===== config.mk =====
export PLATFORM = asap7
export DESIGN_NAME = mem_arbiter
export DESIGN_NICKNAME = d
export VERILOG_FILES = /design/src/rtl/mem_arbiter_pkg.sv /design/src/rtl/mem_arb_pick.sv /design/src/rtl/mem_arbiter.sv
export SDC_FILE = /design/constraint.sdc
export NUM_CORES = 1
export LEC_CHECK = 0
export ABC_AREA = 1
export BUFFER_PORTS_ARGS = -buffer_cell BUFx2_ASAP7_75t_R
export CORE_MARGIN = 1
export CORE_UTILIZATION = 45
export CORNER = BC
export CTS_CLUSTER_SIZE = 16
export DETAILED_ROUTE_END_ITERATION = 10
export GPL_ROUTABILITY_DRIVEN = 0
export PLACE_DENSITY_LB_ADDON = 0.25
export SLEW_MARGIN = 0
export SYNTH_ARGS = -nofsm -noshare
export SYNTH_HDL_FRONTEND = slang
export SYNTH_SLANG_ARGS = --single-unit

===== constraint.sdc =====
# times in ps, capacitances in fF
create_clock -name clk -period 330 [get_ports clk]
set_input_delay 49.5 -clock clk [delete_from_list [all_inputs] [get_ports clk]]
set_output_delay 49.5 -clock clk [all_outputs]
set_load 0.5 [all_outputs]

===== src/rtl/mem_arbiter_pkg.sv =====
// Shared constants for the CPU/debug memory arbiter: default widths, FSM state and owner codes.
`ifndef WORDSIZE
`define WORDSIZE 8
`endif
`ifndef ADDRSIZE
`define ADDRSIZE 8
`endif

package mem_arbiter_pkg;

  typedef enum logic [1:0] {
    IDLE   = 2'd0,
    ACCESS = 2'd1,
    RESP   = 2'd2
  } state_e;

  typedef enum logic {
    OWN_CPU = 1'b0,
    OWN_DBG = 1'b1
  } owner_e;

endpackage


===== src/rtl/mem_arb_pick.sv =====
// Conflict resolver between CPU and debug requests.
// MEM_ARB_ROUND_ROBIN_EN: alternate on conflict using last winner; otherwise debug always wins.
module mem_arb_pick
  import mem_arbiter_pkg::*;
(
  input  logic   cpu_req_i,
  input  logic   dbg_req_i,
`ifdef MEM_ARB_ROUND_ROBIN_EN
  input  owner_e last_i,
`endif
  output owner_e winner_o
);

  always_comb begin
    winner_o = OWN_CPU;
    if (cpu_req_i && dbg_req_i) begin
`ifdef MEM_ARB_ROUND_ROBIN_EN
      winner_o = (last_i == OWN_CPU) ? OWN_DBG : OWN_CPU;
`else
      winner_o = OWN_DBG;
`endif
    end else if (dbg_req_i) begin
      winner_o = OWN_DBG;
    end
  end

endmodule


===== src/rtl/mem_arbiter.sv =====
// Two-port (CPU / debug loader) arbiter in front of one synchronous-read RAM port.
// Build option MEM_ARB_ROUND_ROBIN_EN: round-robin on conflict instead of debug-first priority.
`ifndef WORDSIZE
`define WORDSIZE 8
`endif
`ifndef ADDRSIZE
`define ADDRSIZE 8
`endif

module mem_arbiter
  import mem_arbiter_pkg::*;
#(
  parameter int DW = `WORDSIZE,
  parameter int AW = `ADDRSIZE
) (
  input  logic          clk,
  input  logic          rst_n,
  input  logic          cpu_req_i,
  input  logic          cpu_we_i,
  input  logic [AW-1:0] cpu_addr_i,
  input  logic [DW-1:0] cpu_data_i,
  output logic          cpu_ack_o,
  output logic [DW-1:0] cpu_data_o,
  output logic          cpu_stall_o,
  input  logic          dbg_req_i,
  input  logic          dbg_we_i,
  input  logic [AW-1:0] dbg_addr_i,
  input  logic [DW-1:0] dbg_data_i,
  output logic          dbg_ack_o,
  output logic [DW-1:0] dbg_data_o,
  output logic [AW-1:0] ram_addr_o,
  output logic          ram_we_o,
  output logic [DW-1:0] ram_data_o,
  input  logic [DW-1:0] ram_data_i,
  output logic          grant_dbg_o
);

  // state  | meaning
  // IDLE   | no grant; requests sampled, winner latched as owner
  // ACCESS | RAM driven with owner's address/data/we
  // RESP   | owner's ack high; RAM read data captured at the end
  state_e        state_q, state_d;
  owner_e        owner_q, owner_d, winner;
  logic          any_req;
  logic [AW-1:0] ram_addr_q, ram_addr_d;
  logic [DW-1:0] ram_data_q, ram_data_d;
  logic          ram_we_q, ram_we_d;
  logic          cpu_ack_q, cpu_ack_d, dbg_ack_q, dbg_ack_d;
  logic [DW-1:0] cpu_data_q, cpu_data_d, dbg_data_q, dbg_data_d;

  assign any_req = cpu_req_i | dbg_req_i;

`ifdef MEM_ARB_ROUND_ROBIN_EN
  owner_e last_q, last_d;

  always_comb begin
    last_d = last_q;
    if (state_q == IDLE && any_req) last_d = winner;
  end

  always_ff @(posedge clk or negedge rst_n) begin
    if (!rst_n) last_q <= OWN_CPU;
    else        last_q <= last_d;
  end
`endif

  mem_arb_pick u_pick (
    .cpu_req_i (cpu_req_i),
    .dbg_req_i (dbg_req_i),
`ifdef MEM_ARB_ROUND_ROBIN_EN
    .last_i    (last_q),
`endif
    .winner_o  (winner)
  );

  always_ff @(posedge clk or negedge rst_n) begin
    if (!rst_n) begin
      state_q    <= IDLE;
      owner_q    <= OWN_CPU;
      ram_addr_q <= '0;
      ram_data_q <= '0;
      ram_we_q   <= 1'b0;
      cpu_ack_q  <= 1'b0;
      dbg_ack_q  <= 1'b0;
      cpu_data_q <= '0;
      dbg_data_q <= '0;
    end else begin
      state_q    <= state_d;
      owner_q    <= owner_d;
      ram_addr_q <= ram_addr_d;
      ram_data_q <= ram_data_d;
      ram_we_q   <= ram_we_d;
      cpu_ack_q  <= cpu_ack_d;
      dbg_ack_q  <= dbg_ack_d;
      cpu_data_q <= cpu_data_d;
      dbg_data_q <= dbg_data_d;
    end
  end

  always_comb begin
    state_d = state_q;
    owner_d = owner_q;
    case (state_q)
      IDLE: begin
        if (any_req) begin
          state_d = ACCESS;
          owner_d = winner;
        end
      end
      ACCESS:  state_d = RESP;
      RESP:    state_d = IDLE;
      default: state_d = IDLE;
    endcase
  end

  // RAM controls are registered on the grant edge so they are valid for the whole ACCESS cycle.
  always_comb begin
    ram_addr_d = ram_addr_q;
    ram_data_d = ram_data_q;
    ram_we_d   = 1'b0;
    cpu_ack_d  = 1'b0;
    dbg_ack_d  = 1'b0;
    cpu_data_d = cpu_data_q;
    dbg_data_d = dbg_data_q;
    if (state_q == IDLE && any_req) begin
      if (winner == OWN_DBG) begin
        ram_addr_d = dbg_addr_i;
        ram_data_d = dbg_data_i;
        ram_we_d   = dbg_we_i;
      end else begin
        ram_addr_d = cpu_addr_i;
        ram_data_d = cpu_data_i;
        ram_we_d   = cpu_we_i;
      end
    end
    if (state_q == ACCESS) begin
      cpu_ack_d = (owner_q == OWN_CPU);
      dbg_ack_d = (owner_q == OWN_DBG);
    end
    if (state_q == RESP) begin
      if (owner_q == OWN_DBG) dbg_data_d = ram_data_i;
      else                    cpu_data_d = ram_data_i;
    end
  end

  assign ram_addr_o  = ram_addr_q;
  assign ram_data_o  = ram_data_q;
  assign ram_we_o    = ram_we_q;
  assign cpu_ack_o   = cpu_ack_q;
  assign dbg_ack_o   = dbg_ack_q;
  assign cpu_data_o  = cpu_data_q;
  assign dbg_data_o  = dbg_data_q;
  assign cpu_stall_o = cpu_req_i & ~cpu_ack_q;
  assign grant_dbg_o = (state_q != IDLE) && (owner_q == OWN_DBG);

endmodule


==> metrics, run 1 <==
status=completed; CTS Buf Count=5; drt first pass iters=2; ANT cells=0; Boundary Pins=83; worst path required time=281 ps; Layout Area Growth over Synthesis=27.2%; fin crit period=241 ps; post-synthesis cell area=33.7 um2; port bufs=82; GRT Resource Usage Total=6.77%; crit-path max FO=19; Resized cells post-CTS=0; Slew @ Worst Pin=129 ps; fin cells=430; M4 WL post-DR=65 um; Syn Inst Count=252; P_leak=19.4 nW; FF+latch count, synth=38; Hold Path Origin=ram_data_i[4]; Slew headroom=59.7%; placed cell count=422; post-layout net count=413; post-CTS setup buffer count=0; final hold vios=0; TritonCTS clock tree=done; Rows=31; Avg Synthesized Cell Area=0.134 um2; area of the multi-input gates=15.4 um2; Clock Latency Late Sink=39 ps; RR Startpoint=state_q[1]$_DFFE_PN0P_; CP Launch Type=register; worst min path class=primary input to register; starting density of the core=46.8%; Die Area=113 um2; WS Path Type=register to output port; Power Dens Cells=21,700 nW/um2; hold depth=3; total wire length=596 um; R2R Path End=ram_addr_o[4]$_DFFE_PN0P_; WHS Endpoint=cpu_data_o[4]$_DFFE_PN0P_; CTS Root Cell=BUFx2; clk slew on worst S/H paths=27 ps; hpwl dp=459 um; total core area=71.9 um2; H-tree levels=2; Die Y-Extent=10.6 um; M3 Wirelength=268 um; die width=10.6 um; Yosys warning count=1; CP endpoint kind=output port; Pins Over Slew Limit=0; via count=2,344; Fin Clk Skew=4.21 ps; fraction of layout cells with a size suffix above 1=32.1%; final setup fails=0; # DRC=0; M2 WL=209 um; largest net degree at the start of global routing=39; Fillers=438; final worst path period share=73.0%; DR WL/cell=1.39 um; MaxCap Viol Count=0; gr ovfl total=0; CTS Buffer Depth=2; Seq. cell area=14.4 um2; CTS Sinks=38; first-pass GRT wire length=975 um; ANT nets after route=0; Synth cell types=18; R2R Setup Slk=136 ps; mean number of vias per cell=5.45; Peak supply drop=5.99 mV; setup TNS=0 ps; post-synthesis sequential area ratio=42.8%; RSZ-0062 raised after global routing=no; vias in the first global route=2,262; Worst R2R Path Depth=4; hold buffers post-CTS=0; critical path data arrival time=191 ps; DRT iter0 DRCs=40; Fmax achieved=4150 MHz
flip-flops by register name (all words and copies together), names as in the netlist:
| name | flops |
|---|---|
| ram_data_o | 8 |
| ram_addr_o | 8 |
| state_q | 2 |
| dbg_data_o | 8 |
| cpu_ack_o | 1 |
| owner_q | 1 |
| cpu_data_o | 8 |
| dbg_ack_o | 1 |
| ram_we_o | 1 |
per-layer routing:
metal | vias to the layer above | global-route usage (%) | part of all wire, %
M7 | - | 0 | 0
M6 | 0 | 0 | 0
M5 | 0 | 3.90 | 9.1
M4 | 52 | 3.32 | 11
M3 | 125 | 11.9 | 45
M2 | 1223 | 14.5 | 35
M1 | 944 | - | -
power by group:
| group | switching, mW | internal [mW] |
|---|---|---|
| Sequential | 0.0324 | 0.288 |
| Combinational | 0.308 | 0.184 |
| Clock | 0.0561 | 0.0583 |
| Total | 0.396 | 0.531 |
cell type report:
cell class | instances | area share [%]
flip-flops and latches | 38 | 33.7
well taps | 62 | 4.22
clock buffers | 8 | 1.98
repair buffers | 84 | 14.4
tie cells | 38 | 3.88
inverters | 57 | 6.00
multi-input cells | 143 | 35.9
how the worst max path moves through the flow:
stage	from	to	depth (start not counted)
2_1_floorplan	state_q[0]$_DFFE_PN0P_	grant_dbg_o	3
3_3_place_gp	state_q[1]$_DFFE_PN0P_	grant_dbg_o	3
3_5_place_dp	state_q[1]$_DFFE_PN0P_	grant_dbg_o	3
4_1_cts	state_q[1]$_DFFE_PN0P_	grant_dbg_o	3
5_1_grt	state_q[1]$_DFFE_PN0P_	grant_dbg_o	3
6_report	state_q[1]$_DFFE_PN0P_	grant_dbg_o	3
cells by family after synthesis:
logic type      Yosys count  synth area share, %
simple gates             93                 28.3
buf+inv                  70                 11.4
flops                    38                 42.8
other cells               1                0.130
compound gates           50                 17.3
synth_stat cells:
master | number | area share [%]
NAND3x1 | 16 | 7.6
DFFASRHQNx1 | 38 | 43
OA21x2 | 1 | 0.30
INVx2 | 1 | 0.17
INVx5 | 1 | 0.30
NAND2x1 | 18 | 4.7
AND2x2 | 19 | 4.9
BUFx12f | 1 | 0.78
BUFx3 | 5 | 1.3
INVx1 | 55 | 7.1
AND3x1 | 2 | 0.52
BUFx6f | 1 | 0.43
TIEHIx1 | 1 | 0.13
OAI21x1 | 49 | 17
NOR2x1 | 34 | 8.8
NAND2x2 | 1 | 0.43
BUFx2 | 6 | 1.3
NOR2x2 | 3 | 1.3
metrics by stage:
stage,hold WS (ps),instance area [um2],util (%),total power [mW],worst slack [ps]
after global placement,44.2,41.9,58.4,0.819,135
after CTS,26.6,42.8,59.5,0.935,87.0
after floorplan,32.6,35.3,-,0.712,143
after global routing,25.3,42.8,59.5,0.966,82.9
final,27.1,42.8,59.5,0.927,89.1
after detailed placement,44.3,41.9,58.4,0.825,133
placed cells by master (no fill, tap or decap), drive strengths merged:
cell type and count:
NAND3 16, TIEHI 38, INV 57, BUF 92, DFFASRHQN 38, OAI21 49
AND2 19, NAND2 19, OA21 1, AND3 2, NOR2 37
critical path, stage by stage (launching register included):
cell and delay (ps):
DFFASRHQNx1 64, NAND2x2 52, AND2x2 23, BUFx2 13
Note: power is estimated with default switching activity, not from simulation.
==> run 2: changes to the inputs <==
--- a/config.mk
+++ b/config.mk
@@ -5,7 +5,7 @@
 export SDC_FILE = /design/constraint.sdc
 export NUM_CORES = 1
 export LEC_CHECK = 0
-export ABC_AREA = 1
+export ABC_AREA = 0
 export BUFFER_PORTS_ARGS = -buffer_cell BUFx2_ASAP7_75t_R
 export CORE_MARGIN = 1
 export CORE_UTILIZATION = 45
==> constraint.sdc (replaced) <==
# times in ps, capacitances in fF
create_clock -name clk -period 205 [get_ports clk]
set_input_delay 30.75 -clock clk [delete_from_list [all_inputs] [get_ports clk]]
set_output_delay 30.75 -clock clk [all_outputs]
set_load 0.5 [all_outputs]
==> run 2 against run 1 <==
Against the previous run: via count down 12%; clock power up 62%; non-clock buffer count up 3; worst setup slack worse by 57 ps; highest routed layer unchanged.
==> metrics, run 2 <==
Area contributors post-synth=DFFASRHQNx1 52%, INVx1 8.8%, AOI21x1 7.2%; total wire length=543 um (-8.9%); hpwl dp=424 um (-7.5%); Fillers=347 (-21%); Pins Over Slew Limit=0 (unchanged); post-layout worst setup margin=32.6 ps (-56.5 ps); via count=2,068 (-12%); CTS Sinks=38 (unchanged); fraction of layout cells with a size suffix above 1=38.9% (+6.9 points); Boundary Pins=83 (unchanged); final hold vios=0 (unchanged); R2R Path End=dbg_data_o[5]$_DFFE_PN0P_; H-tree levels=2 (unchanged); CTS Root Cell=BUFx2; clk slew on worst S/H paths=26 ps (about the same); CP Launch Type=register; DP Area=36.2 um2 (-14%); crit-path max FO=19 (unchanged); post-CTS setup buffer count=0 (unchanged); top-count cell post-synth=INVx1; most common cell after layout, fill and taps aside=BUFx2; largest net degree at the start of global routing=39 (unchanged); # DRC=0 (unchanged); commonest non-fill, non-tap cells in the layout=88 x BUFx2, 55 x INVx1, 38 x DFFASRHQNx1, 38 x TIEHIx1, 17 x AOI21x1; Synth top cells by count=55 x INVx1, 38 x DFFASRHQNx1, 17 x AOI21x1; Die Y-Extent=9.81 um (-7.9%); Core Util, Final=63.1% (+3.5 points); FF+latch count, synth=38 (unchanged); R2R Setup Slk=38 ps (-98 ps); Power Dens Cells=37,500 nW/um2 (+73%); placed cell count=369 (-13%); design area=37.1 um2 (-13%); RSZ-0062 raised after global routing=no; setup TNS=0 ps (unchanged); CTS Buffer Depth=2 (unchanged); CP max-delay cell=DFFASRHQNx1; Worst R2R Path Depth=4 (unchanged); dpl ws=42.8 ps (-90.6 ps); MaxCap Viol Count=0 (unchanged); worst hold margin=10.0 ps (-17.1 ps); WS Path Type=register to output port; worst path required time=174 ps (-106 ps); DR WL/cell=1.44 um (+3.9%); ANT cells=0 (unchanged); cell taking the most area after synthesis=DFFASRHQNx1; vias in the first global route=2,029 (-10%); fraction of registers with async set/reset=100% (unchanged); total core area=58.8 um2 (-18%); CP endpoint kind=output port; drt first pass iters=3 (+1); first-pass GRT wire length=875 um (-10%); post-layout net count=366 (-11%); Clock Latency Late Sink=39 ps (about the same); Die Area=96.2 um2 (-15%); gr ovfl total=0 (unchanged); Slew @ Worst Pin=121 ps (-7.68 ps); Fmax achieved=5800 MHz; TritonCTS clock tree=done; port bufs=82 (unchanged); Yosys warning count=1 (unchanged); P_leak=16.6 nW (-14%); ANT nets after route=0 (unchanged); mean number of vias per cell=5.49 (+0.63%); Fin Clk Skew=3.35 ps (-0.860 ps); Synth cell types=18 (unchanged); Cell Chain, Critical Path=BUFx3, NOR2x1, BUFx2; Syn Inst Count=200 (-21%); starting density of the core=46.7% (-0.12 points); Pwr Total=1.39 mW (+50%); die width=9.81 um (-7.9%); Top FF cell, synth=DFFASRHQNx1; final setup fails=0 (unchanged); final worst path period share=84.1%; post-synthesis cell area=27.5 um2 (-18%); Slew headroom=62.1% (+2.4 points); slowest stage delay, CP=46 ps (-18 ps); GRT Resource Usage Total=7.14% (+0.36 points); DRT iter0 DRCs=18 (-55%); worst min path class=primary input to async pin; fin crit period=172 ps; fin cells=377 (-12%); top cell type's share of synthesized area=52.5% (+9.7 points); RR Startpoint=state_q[1]$_DFFE_PN0P_; Resized cells post-CTS=0 (unchanged); critical path data arrival time=142 ps (-50 ps); status=completed; Avg Synthesized Cell Area=0.137 um2 (+2.8%); hold buffers post-CTS=0 (unchanged); Layout Area Growth over Synthesis=35.1%; Peak supply drop=6.56 mV (+9.6%); Rows=28 (-9.7%); post-synthesis sequential area ratio=52.5% (+9.7 points); CTS Buf Count=5 (unchanged)
-- run 2: worst max-delay path: cells and delay by family, from the launching register on --
kind,cells,cell delay (ps)
buffers and inverters,2,43
flip-flops,1,46
AND/OR/NAND/NOR,1,13
-- run 2: logic make-up after synthesis --
family          after synthesis  share of synthesized area, %
compound gates               52                          20.6
buf+inv                      67                          12.5
flops                        38                          52.5
other cells                   1                         0.159
simple gates                 42                          14.2
-- run 2: layout make-up --
| type | instances | area, um2 | share of cell area (%) |
|---|---|---|---|
| sequential | 38 | 14.4 | 38.9 |
| tie | 38 | 1.66 | 4.48 |
| tap | 56 | 1.63 | 4.40 |
| clock buffer | 8 | 0.846 | 2.28 |
| multi-input combinational | 94 | 9.56 | 25.8 |
| inverter | 56 | 2.49 | 6.72 |
| timing repair buffer | 87 | 6.47 | 17.5 |
-- run 2: worst max-delay path by stage --
stage / slack [ps] / end / startpoint
floorplan: 34 / ram_addr_o[1]$_DFFE_PN0P_ / state_q[1]$_DFFE_PN0P_
global placement: 45 / dbg_data_o[6]$_DFFE_PN0P_ / state_q[1]$_DFFE_PN0P_
detailed placement: 43 / dbg_data_o[1]$_DFFE_PN0P_ / state_q[1]$_DFFE_PN0P_
CTS: 32 / grant_dbg_o / owner_q$_DFFE_PN0P_
global route: 26 / grant_dbg_o / owner_q$_DFFE_PN0P_
finish: 33 / grant_dbg_o / owner_q$_DFFE_PN0P_
-- run 2: layer usage --
layer	vias up	wire, um	track usage [%]	part of all wire [%]
M7	-	0	0	0
M6	0	0	0	0
M4	41	75	4.61	14
M3	133	244	12.7	45
M5	0	36	3.89	6.6
M1	837	-	-	-
M2	1057	187	14.3	34
-- run 2: where the power goes --
part,switching (mW),total (mW),internal (mW)
Combinational,0.319,0.649,0.330
Clock,0.0908,0.185,0.0938
Sequential,0.0743,0.555,0.481
==> run 3: changes to the inputs <==
--- a/config.mk
+++ b/config.mk
@@ -5,7 +5,7 @@
 export SDC_FILE = /design/constraint.sdc
 export NUM_CORES = 1
 export LEC_CHECK = 0
-export ABC_AREA = 0
+export ABC_AREA = 1
 export BUFFER_PORTS_ARGS = -buffer_cell BUFx2_ASAP7_75t_R
 export CORE_MARGIN = 1
 export CORE_UTILIZATION = 45
==> constraint.sdc (replaced) <==
# times in ps, capacitances in fF
create_clock -name clk -period 160 [get_ports clk]
set_input_delay 24 -clock clk [delete_from_list [all_inputs] [get_ports clk]]
set_output_delay 24 -clock clk [all_outputs]
set_load 0.5 [all_outputs]
==> run 3 against run 2 <==
Against the previous run: global-route usage hardly changed; hold slack got worse by 6.8 ps; first-iteration DRC count grew to 2.7 times the previous value; critical path depth increased by 3; non-clock buffer count rose by 8; utilization is 2.1 points lower; final cell count increased by 17%; largest cell class is now multi-input gates.
==> metrics, run 3 (synthesis results as in run 1) <==
CP Launch Type=register; RSZ-0062 raised after global routing=yes; hpwl dp=502 um (+18%); worst min path class=primary input to async pin; combinational share of power=57.6% (+11 points); hold buffers post-CTS=0 (unchanged); clk slew on worst S/H paths=24 ps (-2 ps); worst path required time=184 ps (+10 ps); slowest stage delay, CP=53 ps (+7 ps); grt peak-use layer=M2; Worst R2R Path Depth=6 (+2); commonest non-fill, non-tap cells in the layout=89 x BUFx2, 55 x INVx1, 49 x OAI21x1; final hold vios=0 (unchanged); Slew @ Worst Pin=131 ps (+9.53 ps); Clock Power Share=8.7% (-4.6 points); mean number of vias per cell=5.51 (+0.43%); CP bufs+invs=3 (+1); MaxCap Viol Count=0 (unchanged); M2 global-route usage=15.1% (+0.78 points); net switching power=0.840 mW (+73%); Power Dens Cells=44,500 nW/um2 (+19%); TritonCTS clock tree=done; post-layout net count=424 (+16%); starting density of the core=46.8% (+0.12 points); family with the most delay on the worst path=flip-flops; port bufs=82 (unchanged); Slew headroom=59.1% (-3.0 points); total core area=71.9 um2 (+22%); sequential power share=33.7% (-6.3 points); cell internal pwr=1.11 mW (+22%); CP max-delay cell=DFFASRHQNx1; DR WL/cell=1.45 um (+0.51%); Die Y-Extent=10.6 um (+8.5%); Clock Latency Late Sink=38 ps (about the same); post-layout worst setup margin=4.93 ps (-27.6 ps); CTS Root Cell=BUFx2; crit-path max FO=16 (-3); Boundary Pins=83 (unchanged); largest net degree at the start of global routing=39 (unchanged); CTS Buf Count=5 (unchanged); Fin Clk Skew=3.05 ps (-0.303 ps); fin cells=440 (+17%); CP endpoint kind=register; worst hold margin=3.26 ps (-6.77 ps); drt first pass iters=3 (unchanged); Pins Over Slew Limit=0 (unchanged); Peak supply drop=12.3 mV (+88%); M4 Track Usage GR=3.10% (-1.5 points); cell mode on critical path=NAND2x1; fraction of layout cells with a size suffix above 1=33.9% (-5.1 points); Rows=31 (+11%); RR Startpoint=state_q[1]$_DFFE_PN0P_; Net Sw Frac=43.1% (+8.2 points); setup TNS=0 ps (unchanged); final setup fails=0 (unchanged); WS Path Type=register to register; fin crit period=155 ps; die width=10.6 um (+8.5%); placed cell count=429 (+16%); P_leak=20.4 nW (+22%); Cell Chain, Critical Path=BUFx3, INVx1, NAND2x1, BUFx6f, OAI21x1, NAND2x1; first-pass GRT wire length=1.03 mm (+17%); R2R Setup Slk=5 ps (-33 ps); most common cell after layout, fill and taps aside=BUFx2; crit path from=state_q[1]$_DFFE_PN0P_; total wire length=637 um (+17%); vias in the first global route=2,412 (+19%); ANT cells=0 (unchanged); status=completed; DRT iter0 DRCs=48 (+30); CTS Sinks=38 (unchanged); H-tree levels=2 (unchanged); dpl ws=14.0 ps (-28.8 ps); final worst path period share=96.9%; # DRC=0 (unchanged); GRT Resource Usage Total=7.12% (-0.013 points); gr ovfl total=0 (unchanged); Fmax achieved=6450 MHz; ANT nets after route=0 (unchanged); critical path data arrival time=180 ps (+38 ps); GRT M3 Usage=13.3% (+0.68 points); via count=2,424 (+17%); CTS Buffer Depth=2 (unchanged); R2R Path End=dbg_data_o[1]$_DFFE_PN0P_; Layout Area Growth over Synthesis=30.1%; Die Area=113 um2 (+18%)
-- run 3: cell count changes in the layout (fill, tap and decap cells not counted), sizes merged, moves of 10 or more --
cell   delta
AND2     +14
AO21     -10
AOI21    -17
NAND3    +16
NOR2     +36
OA211    -16
OAI21    +48
-- run 3: layer usage --
metal	wire length [um]	vias up
M1	-	965
M2	216	1260
M3	296	146
M4	71	53
M5	53	0
M6	0	0
M7	0	-
-- run 3: worst max-delay path by stage --
stage / cells after the start / endpoint
2_1_floorplan: 5 / dbg_data_o[0]$_DFFE_PN0P_
3_3_place_gp: 5 / dbg_data_o[7]$_DFFE_PN0P_
3_5_place_dp: 5 / cpu_data_o[6]$_DFFE_PN0P_
4_1_cts: 3 / grant_dbg_o
5_1_grt: 3 / grant_dbg_o
6_report: 6 / dbg_data_o[1]$_DFFE_PN0P_
-- run 3: layout make-up --
cell class                 instances  area (um2)
clock buffer                       7       0.510
fill                             427        28.1
inverter                          57        2.58
multi-input combinational        143        15.4
sequential                        38        14.4
tap                               62        1.81
tie                               38        1.66
timing repair buffer              95        7.46
-- run 3: power groups by stage --
| stage | combinational, mW | clock (mW) | sequential [mW] |
|---|---|---|---|
| CTS | 1.12 | 0.169 | 0.657 |
| global route | 1.18 | 0.182 | 0.664 |
| global placement | 1.08 | 0 | 0.670 |
| finish | 1.12 | 0.170 | 0.656 |
| detailed placement | 1.09 | 0 | 0.673 |
| floorplan | 0.812 | 0 | 0.660 |
-- run 3: stage by stage --
step / utilization (%) / power, mW / cell area [um2]
final: 60.9 / 1.95 / 43.8
after global routing: 60.9 / 2.03 / 43.8
after CTS: 60.8 / 1.95 / 43.7
after detailed placement: 59.5 / 1.76 / 42.8
after global placement: 59.5 / 1.75 / 42.8
after floorplan: - / 1.47 / 35.3
-- run 3: timing repair --
item | 4_1_cts | 5_1_grt
endpoints found under the setup margin | 1 | 5
setup buffers | 4 | 0
pin swaps | 1 | 1
cloned | 0 | 0
resized for setup | 1 | 2
